$ cat config.mk
export PLATFORM = ihp-sg13g2
export DESIGN_NAME = check_scoreboard_flat
export DESIGN_NICKNAME = d
export VERILOG_FILES = /design/src/rtl/check_scoreboard_if.sv /design/src/rtl/check_scoreboard.sv /design/src/flat_wrapper.sv
export SDC_FILE = /design/constraint.sdc
export NUM_CORES = 1
export LEC_CHECK = 0
export BUFFER_PORTS_ARGS = -buffer_cell sg13g2_buf_2
export CORE_UTILIZATION = 35
export DETAILED_ROUTE_END_ITERATION = 6
export HOLD_SLACK_MARGIN = 0.06
export PLACE_DENSITY = 0.57
export SYNTH_ARGS = -nofsm -noshare
export SYNTH_HDL_FRONTEND = slang
export SYNTH_SLANG_ARGS = --single-unit
$ cat constraint.sdc
create_clock -name clk -period 1.6 [get_ports clk]
set_clock_uncertainty 0.15 [all_clocks]
set_input_delay 0.16 -clock clk [delete_from_list [all_inputs] [get_ports clk]]
set_output_delay 0.16 -clock clk [all_outputs]
set_load 0.01 [all_outputs]
$ cat src/rtl/check_scoreboard_if.sv
// -----------------------------------------------------------------------------
// check_scoreboard_if
//   Issue/verdict stream between the instruction checker side and the
//   scoreboard.
//
//   Handshake: pcEn is a valid-only strobe (there is no ready). A word on
//   inst is taken in any cycle where pcEn=1 and the scoreboard is running.
//   OpDone is the checker's verdict for the word issued LATENCY cycles
//   earlier; it is only looked at while that word's tag is valid.
//
//   Signals
//     pcEn    : instruction issued this cycle
//     inst    : 32-bit issued instruction word
//     OpDone  : checker verdict, 1 = result matched
//   Modports
//     master  : drives the stream (checker / testbench)
//     slave   : consumes the stream (scoreboard)
// -----------------------------------------------------------------------------
interface check_scoreboard_if;
  logic        pcEn;
  logic [31:0] inst;
  logic        OpDone;

  modport master (output pcEn, output inst, output OpDone);
  modport slave  (input  pcEn, input  inst, input  OpDone);
endinterface

$ cat src/rtl/check_scoreboard.sv
// -----------------------------------------------------------------------------
// check_scoreboard
//   Follows every issued instruction through a LATENCY-deep tag pipe, pairs it
//   with the checker's OpDone verdict and keeps saturating pass/fail/issued
//   statistics. The first failing instruction word is captured. A run is
//   controlled by start/stop; a watchdog ends the run after TIMEOUT
//   consecutive RUN cycles without an issue.
//
//   Ports
//     clk             : clock, all state on posedge
//     reset           : asynchronous, active-low reset
//     start           : IDLE/DONE -> RUN, zeroes statistics
//     stop            : RUN -> DRAIN
//     clear           : synchronous return to IDLE, statistics zeroed
//     chk_if          : issue/verdict stream (pcEn, inst, OpDone)
//     pass_cnt        : verdicts with OpDone=1
//     fail_cnt        : verdicts with OpDone=0
//     issued_cnt      : instructions accepted into the tag pipe
//     first_fail_inst : word of the first failing verdict
//     first_fail_vld  : first_fail_inst is valid
//     busy            : state is RUN or DRAIN
//     done            : state is DONE
//     timeout         : last run ended through the watchdog (sticky)
//     state_dbg       : current state encoding (0 IDLE,1 RUN,2 DRAIN,3 DONE)
// -----------------------------------------------------------------------------
module check_scoreboard #(
  parameter int LATENCY = 3,
  parameter int CNT_W   = 16,
  parameter int TIMEOUT = 64
) (
  input  logic                 clk,
  input  logic                 reset,
  input  logic                 start,
  input  logic                 stop,
  input  logic                 clear,
  check_scoreboard_if.slave    chk_if,
  output logic [CNT_W-1:0]     pass_cnt,
  output logic [CNT_W-1:0]     fail_cnt,
  output logic [CNT_W-1:0]     issued_cnt,
  output logic [31:0]          first_fail_inst,
  output logic                 first_fail_vld,
  output logic                 busy,
  output logic                 done,
  output logic                 timeout,
  output logic [1:0]           state_dbg
);

  localparam int DRN_W = $clog2(LATENCY + 1);
  localparam int IDL_W = $clog2(TIMEOUT + 1);
  localparam logic [DRN_W-1:0] DRN_LAST = DRN_W'(LATENCY - 1);
  localparam logic [IDL_W-1:0] IDL_LAST = IDL_W'(TIMEOUT - 1);
  localparam logic [CNT_W-1:0] CNT_MAX  = '1;

  typedef enum logic [1:0] {
    S_IDLE  = 2'd0,
    S_RUN   = 2'd1,
    S_DRAIN = 2'd2,
    S_DONE  = 2'd3
  } state_t;

  state_t           state_q, state_d;
  logic [LATENCY-1:0] vld_q;
  logic [31:0]      inst_q [LATENCY];
  logic [DRN_W-1:0] drain_q;
  logic [IDL_W-1:0] idle_q;

  logic start_ok;
  logic issue;
  logic verdict;
  logic wd_fire;

  always_comb begin
    start_ok = start & ((state_q == S_IDLE) | (state_q == S_DONE));
    issue    = chk_if.pcEn & (state_q == S_RUN) & ~clear;
    verdict  = vld_q[LATENCY-1] & ((state_q == S_RUN) | (state_q == S_DRAIN)) & ~clear;
    // The watchdog fires on the edge that would count the TIMEOUT-th idle
    // cycle. An explicit stop in the same cycle takes the credit instead.
    wd_fire  = (state_q == S_RUN) & ~chk_if.pcEn & (idle_q == IDL_LAST) & ~stop & ~clear;
  end

  // Next-state logic
  always_comb begin
    state_d = state_q;
    unique case (state_q)
      S_IDLE:  if (start) state_d = S_RUN;
      S_RUN:   if (stop || wd_fire) state_d = S_DRAIN;
      // No tag is loaded in DRAIN, so after LATENCY shifts the pipe is empty.
      S_DRAIN: if (drain_q == DRN_LAST) state_d = S_DONE;
      S_DONE:  if (start) state_d = S_RUN;
      default: state_d = S_IDLE;
    endcase
    if (clear) state_d = S_IDLE;
  end

  always_ff @(posedge clk or negedge reset) begin
    if (!reset) state_q <= S_IDLE;
    else        state_q <= state_d;
  end

  // Tag pipe
  always_ff @(posedge clk or negedge reset) begin
    if (!reset) begin
      vld_q <= '0;
      for (int i = 0; i < LATENCY; i++) inst_q[i] <= '0;
    end else begin
      vld_q[0]  <= issue;
      inst_q[0] <= chk_if.inst;
      for (int i = 1; i < LATENCY; i++) begin
        vld_q[i]  <= vld_q[i-1];
        inst_q[i] <= inst_q[i-1];
      end
      if (clear) vld_q <= '0;
    end
  end

  // Drain and idle counters
  always_ff @(posedge clk or negedge reset) begin
    if (!reset) begin
      drain_q <= '0;
      idle_q  <= '0;
    end else begin
      if (state_q == S_DRAIN) drain_q <= drain_q + DRN_W'(1);
      else                    drain_q <= '0;

      if (clear || start_ok || state_q != S_RUN) idle_q <= '0;
      else if (chk_if.pcEn)                      idle_q <= '0;
      else if (idle_q != IDL_LAST)               idle_q <= idle_q + IDL_W'(1);
    end
  end

  // Statistics
  always_ff @(posedge clk or negedge reset) begin
    if (!reset) begin
      pass_cnt        <= '0;
      fail_cnt        <= '0;
      issued_cnt      <= '0;
      first_fail_inst <= '0;
      first_fail_vld  <= 1'b0;
      timeout         <= 1'b0;
    end else if (clear || start_ok) begin
      pass_cnt        <= '0;
      fail_cnt        <= '0;
      issued_cnt      <= '0;
      first_fail_inst <= '0;
      first_fail_vld  <= 1'b0;
      timeout         <= 1'b0;
    end else begin
      if (issue && issued_cnt != CNT_MAX) issued_cnt <= issued_cnt + CNT_W'(1);
      if (verdict) begin
        if (chk_if.OpDone) begin
          if (pass_cnt != CNT_MAX) pass_cnt <= pass_cnt + CNT_W'(1);
        end else begin
          if (fail_cnt != CNT_MAX) fail_cnt <= fail_cnt + CNT_W'(1);
          if (!first_fail_vld) begin
            first_fail_inst <= inst_q[LATENCY-1];
            first_fail_vld  <= 1'b1;
          end
        end
      end
      if (wd_fire) timeout <= 1'b1;
    end
  end

  always_comb begin
    busy      = (state_q == S_RUN) | (state_q == S_DRAIN);
    done      = (state_q == S_DONE);
    state_dbg = state_q;
  end

endmodule

$ cat src/flat_wrapper.sv
// flat-port wrapper written by rule: the top's interface ports become plain ports
module check_scoreboard_flat 
#(
  parameter int LATENCY = 3,
  parameter int CNT_W   = 16,
  parameter int TIMEOUT = 64
)
  (clk, reset, start, stop, clear, pass_cnt, fail_cnt, issued_cnt, first_fail_inst, first_fail_vld, busy, done, timeout, state_dbg, chk_if_pcEn, chk_if_inst, chk_if_OpDone);
  check_scoreboard_if chk_if_i ();
  input  logic clk;
  input  logic reset;
  input  logic start;
  input  logic stop;
  input  logic clear;
  output logic [CNT_W-1:0] pass_cnt;
  output logic [CNT_W-1:0] fail_cnt;
  output logic [CNT_W-1:0] issued_cnt;
  output logic [31:0] first_fail_inst;
  output logic first_fail_vld;
  output logic busy;
  output logic done;
  output logic timeout;
  output logic [1:0] state_dbg;
  input wire logic [$bits(chk_if_i.pcEn)-1:0] chk_if_pcEn;
  input wire logic [$bits(chk_if_i.inst)-1:0] chk_if_inst;
  input wire logic [$bits(chk_if_i.OpDone)-1:0] chk_if_OpDone;
  assign chk_if_i.pcEn = chk_if_pcEn;
  assign chk_if_i.inst = chk_if_inst;
  assign chk_if_i.OpDone = chk_if_OpDone;
  check_scoreboard #(.LATENCY(LATENCY), .CNT_W(CNT_W), .TIMEOUT(TIMEOUT)) u_core (.clk(clk), .reset(reset), .start(start), .stop(stop), .clear(clear), .chk_if(chk_if_i), .pass_cnt(pass_cnt), .fail_cnt(fail_cnt), .issued_cnt(issued_cnt), .first_fail_inst(first_fail_inst), .first_fail_vld(first_fail_vld), .busy(busy), .done(done), .timeout(timeout), .state_dbg(state_dbg));
endmodule
### Word-level counts from Yosys, hierarchy flattened

Index checks and enable logic that the tools add are counted.

* register bits: 192
* latch bits: 0
* RAM bits: 0
* bits in read-only memories: 0
* input bits: 39
* word-level logic and storage cells: 94
* memories: 0

* add/sub/neg operators: 5
* multipliers: 0
* div/mod/pow operators: 0
* order comparisons: 0
* equal/unequal tests: 15
* shifts and indexed selects: 0
* muxes and demuxes: 29
* bitwise logic cells: 14
* reductions and logical operators: 18

Operators by type and width (number)
* two-way mux 16 bit: 10
* two-way mux 32 bit: 4
* adder 16 x 1 -> 16 bit, second input constant: 3
* != test 16 bit, second input constant: 3
* two-way mux 7 bit: 3
* AND reduction 3 bit: 4
* nonzero test 2 bit: 6
* two-way mux 2 bit: 5
* AND 1 bit: 9
* adder 7 x 1 -> 7 bit, second input constant: 1
* equality test 7 x 6 -> 1 bit, second input constant: 1
* != test 7 x 6 -> 1 bit, second input constant: 1
* equality test 2 bit, second input constant: 3
* != test 3 bit, second input constant: 2
* case mux 2 bit (3 select lines): 1
* two-way mux 1 bit: 5
* != test 2 x 1 -> 1 bit, second input constant: 2
* logical OR 1 bit: 3
* two-way mux 3 bit: 1
* != test 3 x 1 -> 1 bit, second input constant: 1
* NOT 1 bit: 3
* nonzero test 3 bit: 1
* adder 2 x 1 -> 2 bit, second input constant: 1
* equality test 2 x 1 -> 1 bit, second input constant: 1
* other kinds (6): 7

### Longest topological paths before layout

Gate-level depths: netlist (run 1).

* depth after elaboration: 9
* mapped depth: 10

### Least setup slack after synthesis (run 1)

No wires, ideal clock.

* kind: register to register
* from: register u_core.state_q[1], in the netlist u_core.state_dbg[1]
* to: register u_core.fail_cnt[14]
* data arrival time: 1.126 ns
* required time: 1.333 ns
* setup slack: 0.207 ns
* cell stages (with the launch flop): 9
* path buffers: 2
* clock period less this slack: 1.393 ns
* cells stage by stage: dfrbpq_1 > buf_8 > xnor2_1 > inv_2 > nand3b_1 > buf_2 > nor4_1 > mux2_1 > and2_1

* cells in the longest elaborated chain, start to end: 6

Ends and longest elaborated chain
* start, declared: line check_scoreboard.sv:61 `state_t state_q, state_d;`
* start signal, assigned: line check_scoreboard.sv:97 `else state_q <= state_d;`
* equality test 2 x 1 -> 1 bit or equality test 2 bit (tied branches)
* OR 1 bit *
* net busy: line flat_wrapper.sv:20 `output logic busy;`
* AND 1 bit * (2 in series): line check_scoreboard.sv:75 `verdict = vld_q[LATENCY-1] & ((state_q == S_RUN) | (state_q == S_DRAIN)) & ~clear;`
* nonzero test 2 bit (no source line) *
* AND reduction 3 bit (no source line) *
* end signal, assigned: line check_scoreboard.sv:153 `if (fail_cnt != CNT_MAX) fail_cnt <= fail_cnt + CNT_W'(1);`
* end, declared: line check_scoreboard.sv:38 `output logic [CNT_W-1:0] fail_cnt,`

The timed path passes the listed nets; every way through them passes the cells marked *.
A chain may end at the register's enable or synchronous reset.

### Worst setup path after layout (run 1)

* from: input clear
* to: register u_core.first_fail_inst[25]

* cells in the longest elaborated chain, start to end: 4

Ends and longest elaborated chain
* start, declared: line flat_wrapper.sv:14 `input logic clear;`
* NOT 1 bit: line check_scoreboard.sv:75
* AND 1 bit: line check_scoreboard.sv:75
* nonzero test 2 bit (no source line)
* AND reduction 3 bit (no source line)
* end signal, assigned: line check_scoreboard.sv:155 `first_fail_inst <= inst_q[LATENCY-1];`
* end, declared: line check_scoreboard.sv:40 `output logic [31:0] first_fail_inst,`

Parallel ways exist; a longest one is shown, timed or not.

==> results of run 1 <==
==> final cells by class <==
class                           instances  area share, %
Clock buffer                           49           8.27
Inverter                               52           1.58
Multi-Input combinational cell        336           18.2
Timing Repair Buffer                  325           20.2
Sequential cell                       192           51.7
==> critical path: cells and delay by family <==
kind            cells  cell delay [ns]
buf+inv             5             0.85
simple gates        3             0.39
compound gates      2             0.19
==> through the flow <==
step / area [um2] / cells / util (%) / power [mW]
2_1_floorplan: 13400 / 616 / - / 6.92
3_3_place_gp: 15000 / 799 / 39.8 / 7.18
3_5_place_dp: 15000 / 799 / 39.8 / 7.18
4_1_cts: 18100 / 949 / 48.1 / 11.8
5_1_grt: 18200 / 954 / 48.3 / 12.1
6_report: 18200 / 954 / 48.3 / 11.7
==> cell usage in the layout, fill, tap and decap left out, types with 17 or more instances in the layout <==
cell / count
dfrbpq_1: 192
buf_2: 141
dlygate4sd3_1: 101
buf_1: 74
o21ai_1: 63
nand3_1: 57
inv_1: 50
buf_8: 39
nand2_1: 30
a21oi_1: 25
nor2_1: 24
nor3_1: 24
a21o_1: 18
buf_16: 17
==> metal layers <==
| layer | track usage (%) | vias up | part of all wire [%] |
|---|---|---|---|
| Metal5 | 0 | - | 0 |
| Metal2 | 14.9 | 2240 | 56 |
| Metal4 | 0 | 0 | 0.18 |
| Metal1 | - | 2910 | - |
| Metal3 | 9.70 | 17 | 44 |
==> timing repair <==
action | 4_1_cts | 5_1_grt
gates resized for setup | 0 | 2
hold buffers | 101 | 0
setup buffers | 0 | 5
endpoints found under the hold margin | 126 | 0
endpoints found under the setup margin | 0 | 39
==> state kept, by name, summed over array words and instances (netlist names) <==
signal,flops
u_core.inst_q,96
u_core.first_fail_inst,32
u_core.fail_cnt,16
u_core.issued_cnt,16
u_core.pass_cnt,16
u_core.idle_q,7
u_core.vld_q,3
u_core.drain_q,2
u_core.state_dbg,2
u_core.first_fail_vld,1
u_core.timeout,1
==> path summary, 6_finish.rpt <==
path	slack (ns)	depth (start not counted)	to
worst max-delay path	0.11	10	u_core.first_fail_inst[25]$_DFFE_PN0P_
min in group asynchronous	0.27	2	u_core.inst_q[76]$_DFF_PN0_
worst min-delay path	0.06	0	u_core.inst_q[32]$_DFF_PN0_
max in group asynchronous	0.53	4	u_core.pass_cnt[10]$_DFFE_PN0P_
worst max register to register	0.11	9	u_core.first_fail_inst[25]$_DFFE_PN0P_
worst min register to register	0.06	0	u_core.inst_q[32]$_DFF_PN0_
==> cell families after synthesis <==
| family | after synthesis | share of synthesized area (%) |
|---|---|---|
| and+or+nand+nor | 200 | 13.6 |
| DFF | 192 | 70.1 |
| AOI/OAI and AO/OA | 112 | 8.24 |
| buffers and inverters | 88 | 5.35 |
| xor gates and xnor gates | 18 | 1.95 |
| muxes | 6 | 0.811 |
==> Yosys cell counts (8+ instances only) <==
cell      count  area, um2
nand3_1      57        517
dfrbpq_1    192       9410
nand4_1       8       87.1
and3_1        8        102
buf_2        11       99.8
and2_1       13        118
nor2_1       24        174
nand2_1      30        218
inv_1        50        272
buf_1        13       94.3
nor3_1       24        218
xnor2_1      13        189
nand2b_1      9       81.6
nor4_1        8       87.1
o21ai_1      63        572
a21o_1       18        229
a21oi_1      25        227
==> power groups by stage <==
stage | sequential (mW) | clock, mW | combinational, mW
2_1_floorplan | 6.75 | 0 | 0.170
3_3_place_gp | 6.74 | 0 | 0.438
3_5_place_dp | 6.74 | 0 | 0.442
4_1_cts | 6.69 | 4.50 | 0.589
5_1_grt | 6.70 | 4.71 | 0.644
6_report | 6.69 | 4.39 | 0.586
==> reports/qor.yml, run 1 <==
routing:
  wirelength_metal2_mm: 13.1
  via_per_inst: 5.42
  drc: 0
  drtAntennaViolNets: 0
  vias: 5167
  routedWlPerCell_um: 24.7
  dr.pass1.iters: 4
  drt_iter0_markers: 222
  drt_wl_total_mm: 23.6
  wl_metal4_um: 43
  metal3WireLength_mm: 10.4
timing:
  max_freq_mhz: 669
  min_period_over_period_pct: 93.4
  fanout_violations: 1
  grt_setup_unrepaired: "no"
  slew_headroom_pct: 89.1
  slew_violations: 0
  hold_ws_ns: 0.0595
  tns_ns: 0
  finalHoldViolCount: 0
  finalWorstSetupSlack_ns: 0.106
  layout_min_cycle_time_ns: 1.49
  tightest_slew_ns: 0.272
  final-setup-viol-count: 0
die:
  start_util_pct: 35.6
  fp.dieH_um: 231
  core_area_um2: 37700
  die_area_um2: 53300
  n_tap_cell: 0
  std_cell_rows: 51
  pin_count: 125
  dieWidth_um: 231
global_routing:
  grt_util_all_layers_pct: 6.00
  grt_pass1_vias: 5614
  antenna_found_initial: 0
  grt-ovfl-total: 0
  grt_pass1_wl_mm: 37.6
  grt_max_degree: 17
worst_setup_path:
  end_kind: "flip-flop"
  worstPathRequired_ns: 1.69
  startpoint_type: "input pin"
  crit_path_max_fanout: 8
  slowest_delay_ns: 0.36
  path_cells: "dlygate4sd3_1, buf_2, nor2b_1, nand3b_1, buf_4, o21ai_1, buf_8, buf_1, nand3_1, o21ai_1"
  reg2reg_from: "u_core.state_dbg[0]$_DFFE_PN0P_"
  critical-path-slowest-cell: "dlygate4sd3_1"
  cpMostUsedCell: "o21ai_1"
  worstSetupPathType: "input pin to flip-flop"
  cp.arrival_ns: 1.58
  startpoint: "clear"
power:
  ir_drop_uv: 7110
  power_density_nw_per_um2: 642
  p_leak_nw: 1360
  p_comb_share_pct: 5.0
  netSwitchingPower_mw: 1.75
  power_frac_clock_pct: 37.7
  switching_share_pct: 15.0
  internal_power_mw: 9.92
  p_seq_share_pct: 57.3
cts:
  htreeDepth: 5
  clockBufferDepth: 3
  clock_latency_ns: 0.37
  clk_pin_slew_ns: 0.03
  cts_tree: "built"
  clock-root-buffer: "buf_8"
  cts_sinks: 192
  cts_made_buffers: 49
placement:
  place_congestion: 0.527
  dpl.hpwl_mm: 16.6
  post-place-ws_ns: 0.0307
  portBuffers: 124
run:
  drv_cap: 0
min_path:
  holdCritPathClass: "flip-flop to flip-flop"
  hp-start: "u_core.inst_q[64]$_DFF_PN0_"
final_layout:
  synthToLayoutAreaGrowth_pct: 35.4
  drive_gt1_share_pct: 21.8
  nets: 995
  multi_input_area_um2: 3300
  register_area_um2: 9410
  num_antenna_cells: 0
  fillerInstances: 2090
yosys:
  ys.flop_type: "dfrbpq_1"
  yosys_warnings: 1
  synth_nets: 655
  avgSynthCellArea_um2: 21.8
  synthCells: 616
  ys_ff_latch: 192
  synth-seq-area-share_pct: 70.1
  synth_cell_types: 33
  syn_area_um2: 13400
status:
  violations: "max-fanout violations"
  status: "finished with violations"
Note: power is estimated with default switching activity, not from simulation.
==> run 2, diff against run 1 <==
CORE_ASPECT_RATIO = 0.75   (was not set)
==> run 2 against run 1 <==
  * The flow still finishes with violations (max-fanout violations)
  * Core utilization is 0.89 points higher
  * Via count is 1.8% higher
  * Clock power hardly changed
  * Setup slack worse by 0.0036 ns
  * Sequential share of layout area is 0.72 points lower
  * Wire length is 1.8% higher
  * First-iteration DRC count is 37% lower
  * Flip-flop and latch count stayed put
  * Non-clock buffer count is 10 higher
  * Clock-buffer cell count stayed put
  * Critical path depth stayed put
  * Global-route usage hardly changed
  * Largest cell class unchanged
  * Largest power group unchanged
==> reports/qor.yml, run 2 (synthesis gave the netlist of run 1 again) <==
routing:
  via_per_inst: 5.46  # was 5.42
  dr.pass1.iters: 4  # unchanged
  routedWlPerCell_um: 24.9  # was 24.7 um
  vias: 5259  # was 5,167
  drt_iter0_markers: 139  # was 222
  drc: 0  # unchanged
  drtAntennaViolNets: 0  # unchanged
  drt_wl_total_mm: 24.0  # was 23.6 mm
global_routing:
  grt_pass1_wl_mm: 37.3  # was 37.6 mm
  grt-ovfl-total: 0  # unchanged
  grt_max_degree: 17  # unchanged
  antenna_found_initial: 0  # unchanged
  grt_pass1_vias: 5623  # was 5,614
  grt_util_all_layers_pct: 5.97  # was 6.00%
final_layout:
  nets: 1005  # was 995
  layout_common_cells: "dfrbpq_1 (190), buf_2 (147), dlygate4sd3_1 (108)"  # was dfrbpq_1 (192), buf_2 (141), dlygate4sd3_1 (101)
  largest-register: "u_core.inst_q"  # unchanged
  final_common_cell: "dfrbpq_1"  # unchanged
  num_antenna_cells: 0  # unchanged
  drive_gt1_share_pct: 23.0  # was 21.8%
  reg_top3: "u_core.inst_q: 96 flops, u_core.first_fail_inst: 32 flops"  # unchanged
  synthToLayoutAreaGrowth_pct: 37.4  # was 35.4%
  final_core_util_pct: 49.2  # was 48.3%
  largest_reg_flops: 96  # unchanged
die:
  start_util_pct: 35.8  # was 35.6%
  n_tap_cell: 0  # unchanged
  pin_count: 125  # unchanged
  dieWidth_um: 261  # was 231 um
  die_area_um2: 53400  # was 53,300 um2
  std_cell_rows: 44  # was 51
  fp.dieH_um: 205  # was 231 um
  core_area_um2: 37500  # was 37,700 um2
power:
  power_density_nw_per_um2: 635  # was 642 nW/um2
  ir_drop_uv: 4760  # was 7110 uV
  p_leak_nw: 1350  # was 1360 nW
timing:
  slew_violations: 0  # unchanged
  min_period_over_period_pct: 93.6  # was 93.4%
  max_freq_mhz: 668  # was 669 MHz
  finalHoldViolCount: 0  # unchanged
  tightest_slew_ns: 0.249  # was 0.272 ns
  layout_min_cycle_time_ns: 1.50  # was 1.49 ns
  fanout_violations: 1  # unchanged
  grt_setup_unrepaired: "no"  # unchanged
  final-setup-viol-count: 0  # unchanged
  tns_ns: 0  # unchanged
  slew_headroom_pct: 90.1  # was 89.1%
worst_setup_path:
  slowest_delay_ns: 0.20  # was 0.36 ns
  critical-path-slowest-cell: "dfrbpq_2"  # was dlygate4sd3_1
  cp_num_buf_inv: 5  # unchanged
  cp.arrival_ns: 1.59  # was 1.58 ns
  end_kind: "flip-flop"  # unchanged
  crit_path_max_fanout: 8  # unchanged
  worstPathRequired_ns: 1.70  # was 1.69 ns
  crit_family: "buffers and inverters"  # unchanged
  startpoint_type: "flip-flop"  # was input pin
  path_cells: "xnor2_1, inv_2, nand3b_1, buf_2, o21ai_1, buf_8, buf_8, buf_1, nand3_1, o21ai_1"  # was dlygate4sd3_1, buf_2, nor2b_1, nand3b_1, buf_4, o21ai_1, buf_8, buf_1, nand3_1, o21ai_1
  worstSetupPathType: "flip-flop to flip-flop"  # was input pin to flip-flop
cts:
  cts_tree: "built"  # unchanged
  cts_sinks: 192  # unchanged
  clockBufferDepth: 3  # unchanged
  clock_latency_ns: 0.37  # about the same
  cts_made_buffers: 49  # unchanged
  clock-root-buffer: "buf_8"  # unchanged
  clk_pin_slew_ns: 0.03  # about the same
  htreeDepth: 5  # unchanged
placement:
  place_congestion: 0.521  # was 0.527
  dpl.hpwl_mm: 16.6  # about the same
  portBuffers: 124  # unchanged
run:
  drv_cap: 0  # unchanged
min_path:
  holdCritPathClass: "flip-flop to flip-flop"  # unchanged
status:
  status: "finished with violations"  # unchanged
  violations: "max-fanout violations"  # unchanged
==> run 2: cell types whose count changed in the layout (fill, tap and decap cells not counted), sizes merged <==
cell,delta
buf,+3
dlygate4sd3,+7
==> run 2: through the flow <==
stage	cells	worst slack [ns]	hold slack [ns]	instance area, um2	total power [mW]
finish	964	0.102	0.0598	18400	11.7
global placement	797	0.107	0.0339	15100	7.20
floorplan	616	0.207	0.0336	13400	6.92
global route	964	0.000805	0.0544	18400	12.1
detailed placement	797	0.0344	0.0342	15100	7.20
CTS	949	0.0256	0.0640	18300	11.8
==> run 2: final timing paths <==
path	endpoint	from	cells after the start	slack, ns
worst max-delay path	u_core.first_fail_inst[18]$_DFFE_PN0P_	u_core.state_dbg[1]$_DFFE_PN0P_	10	0.10
worst min-delay path	u_core.inst_q[33]$_DFF_PN0_	u_core.inst_q[65]$_DFF_PN0_	0	0.06
worst min register to register	u_core.inst_q[33]$_DFF_PN0_	u_core.inst_q[65]$_DFF_PN0_	0	0.06
min in group asynchronous	u_core.inst_q[84]$_DFF_PN0_	reset	2	0.27
worst max register to register	u_core.first_fail_inst[18]$_DFFE_PN0P_	u_core.state_dbg[1]$_DFFE_PN0P_	10	0.10
max in group asynchronous	u_core.inst_q[69]$_DFF_PN0_	reset	4	0.58
==> run 2: layout make-up <==
class	instances	area (um2)
Timing Repair Buffer	335	3950
Fill cell	2040	19100
Sequential cell	192	9410
Multi-Input combinational cell	336	3300
Clock buffer	49	1500
Inverter	52	287
==> run 2: repair_timing <==
action | 4_1_cts | 5_1_grt
hold endpoints to repair | 119 | 6
hold buffers | 102 | 6
setup buffers | 1 | 9
pin swaps | 1 | 4
cloned | 0 | 0
resized for setup | 0 | 3
endpoints found under the setup margin | 6 | 36
==> run 2: worst reg2reg max path, stage delays in order (launching register included) <==
cell and delay (ns):
dfrbpq_2 0.20, xnor2_1 0.13, inv_2 0.07, nand3b_1 0.10, buf_2 0.12, o21ai_1 0.14, buf_8 0.13, buf_8 0.09
buf_1 0.10, nand3_1 0.10, o21ai_1 0.05
==> run 2: power by group <==
part / switching (mW) / internal [mW]
clock: 1.43 / 2.96
sequential: 0.0519 / 6.64
combinational: 0.276 / 0.345
==> run 2: routing by layer <==
layer,routed length (um),vias to the layer above,global-route usage (%)
Metal1,-,2931,-
Metal2,12700,2295,13.8
Metal3,11200,31,10.4
Metal4,140,2,0
Metal5,6,-,0
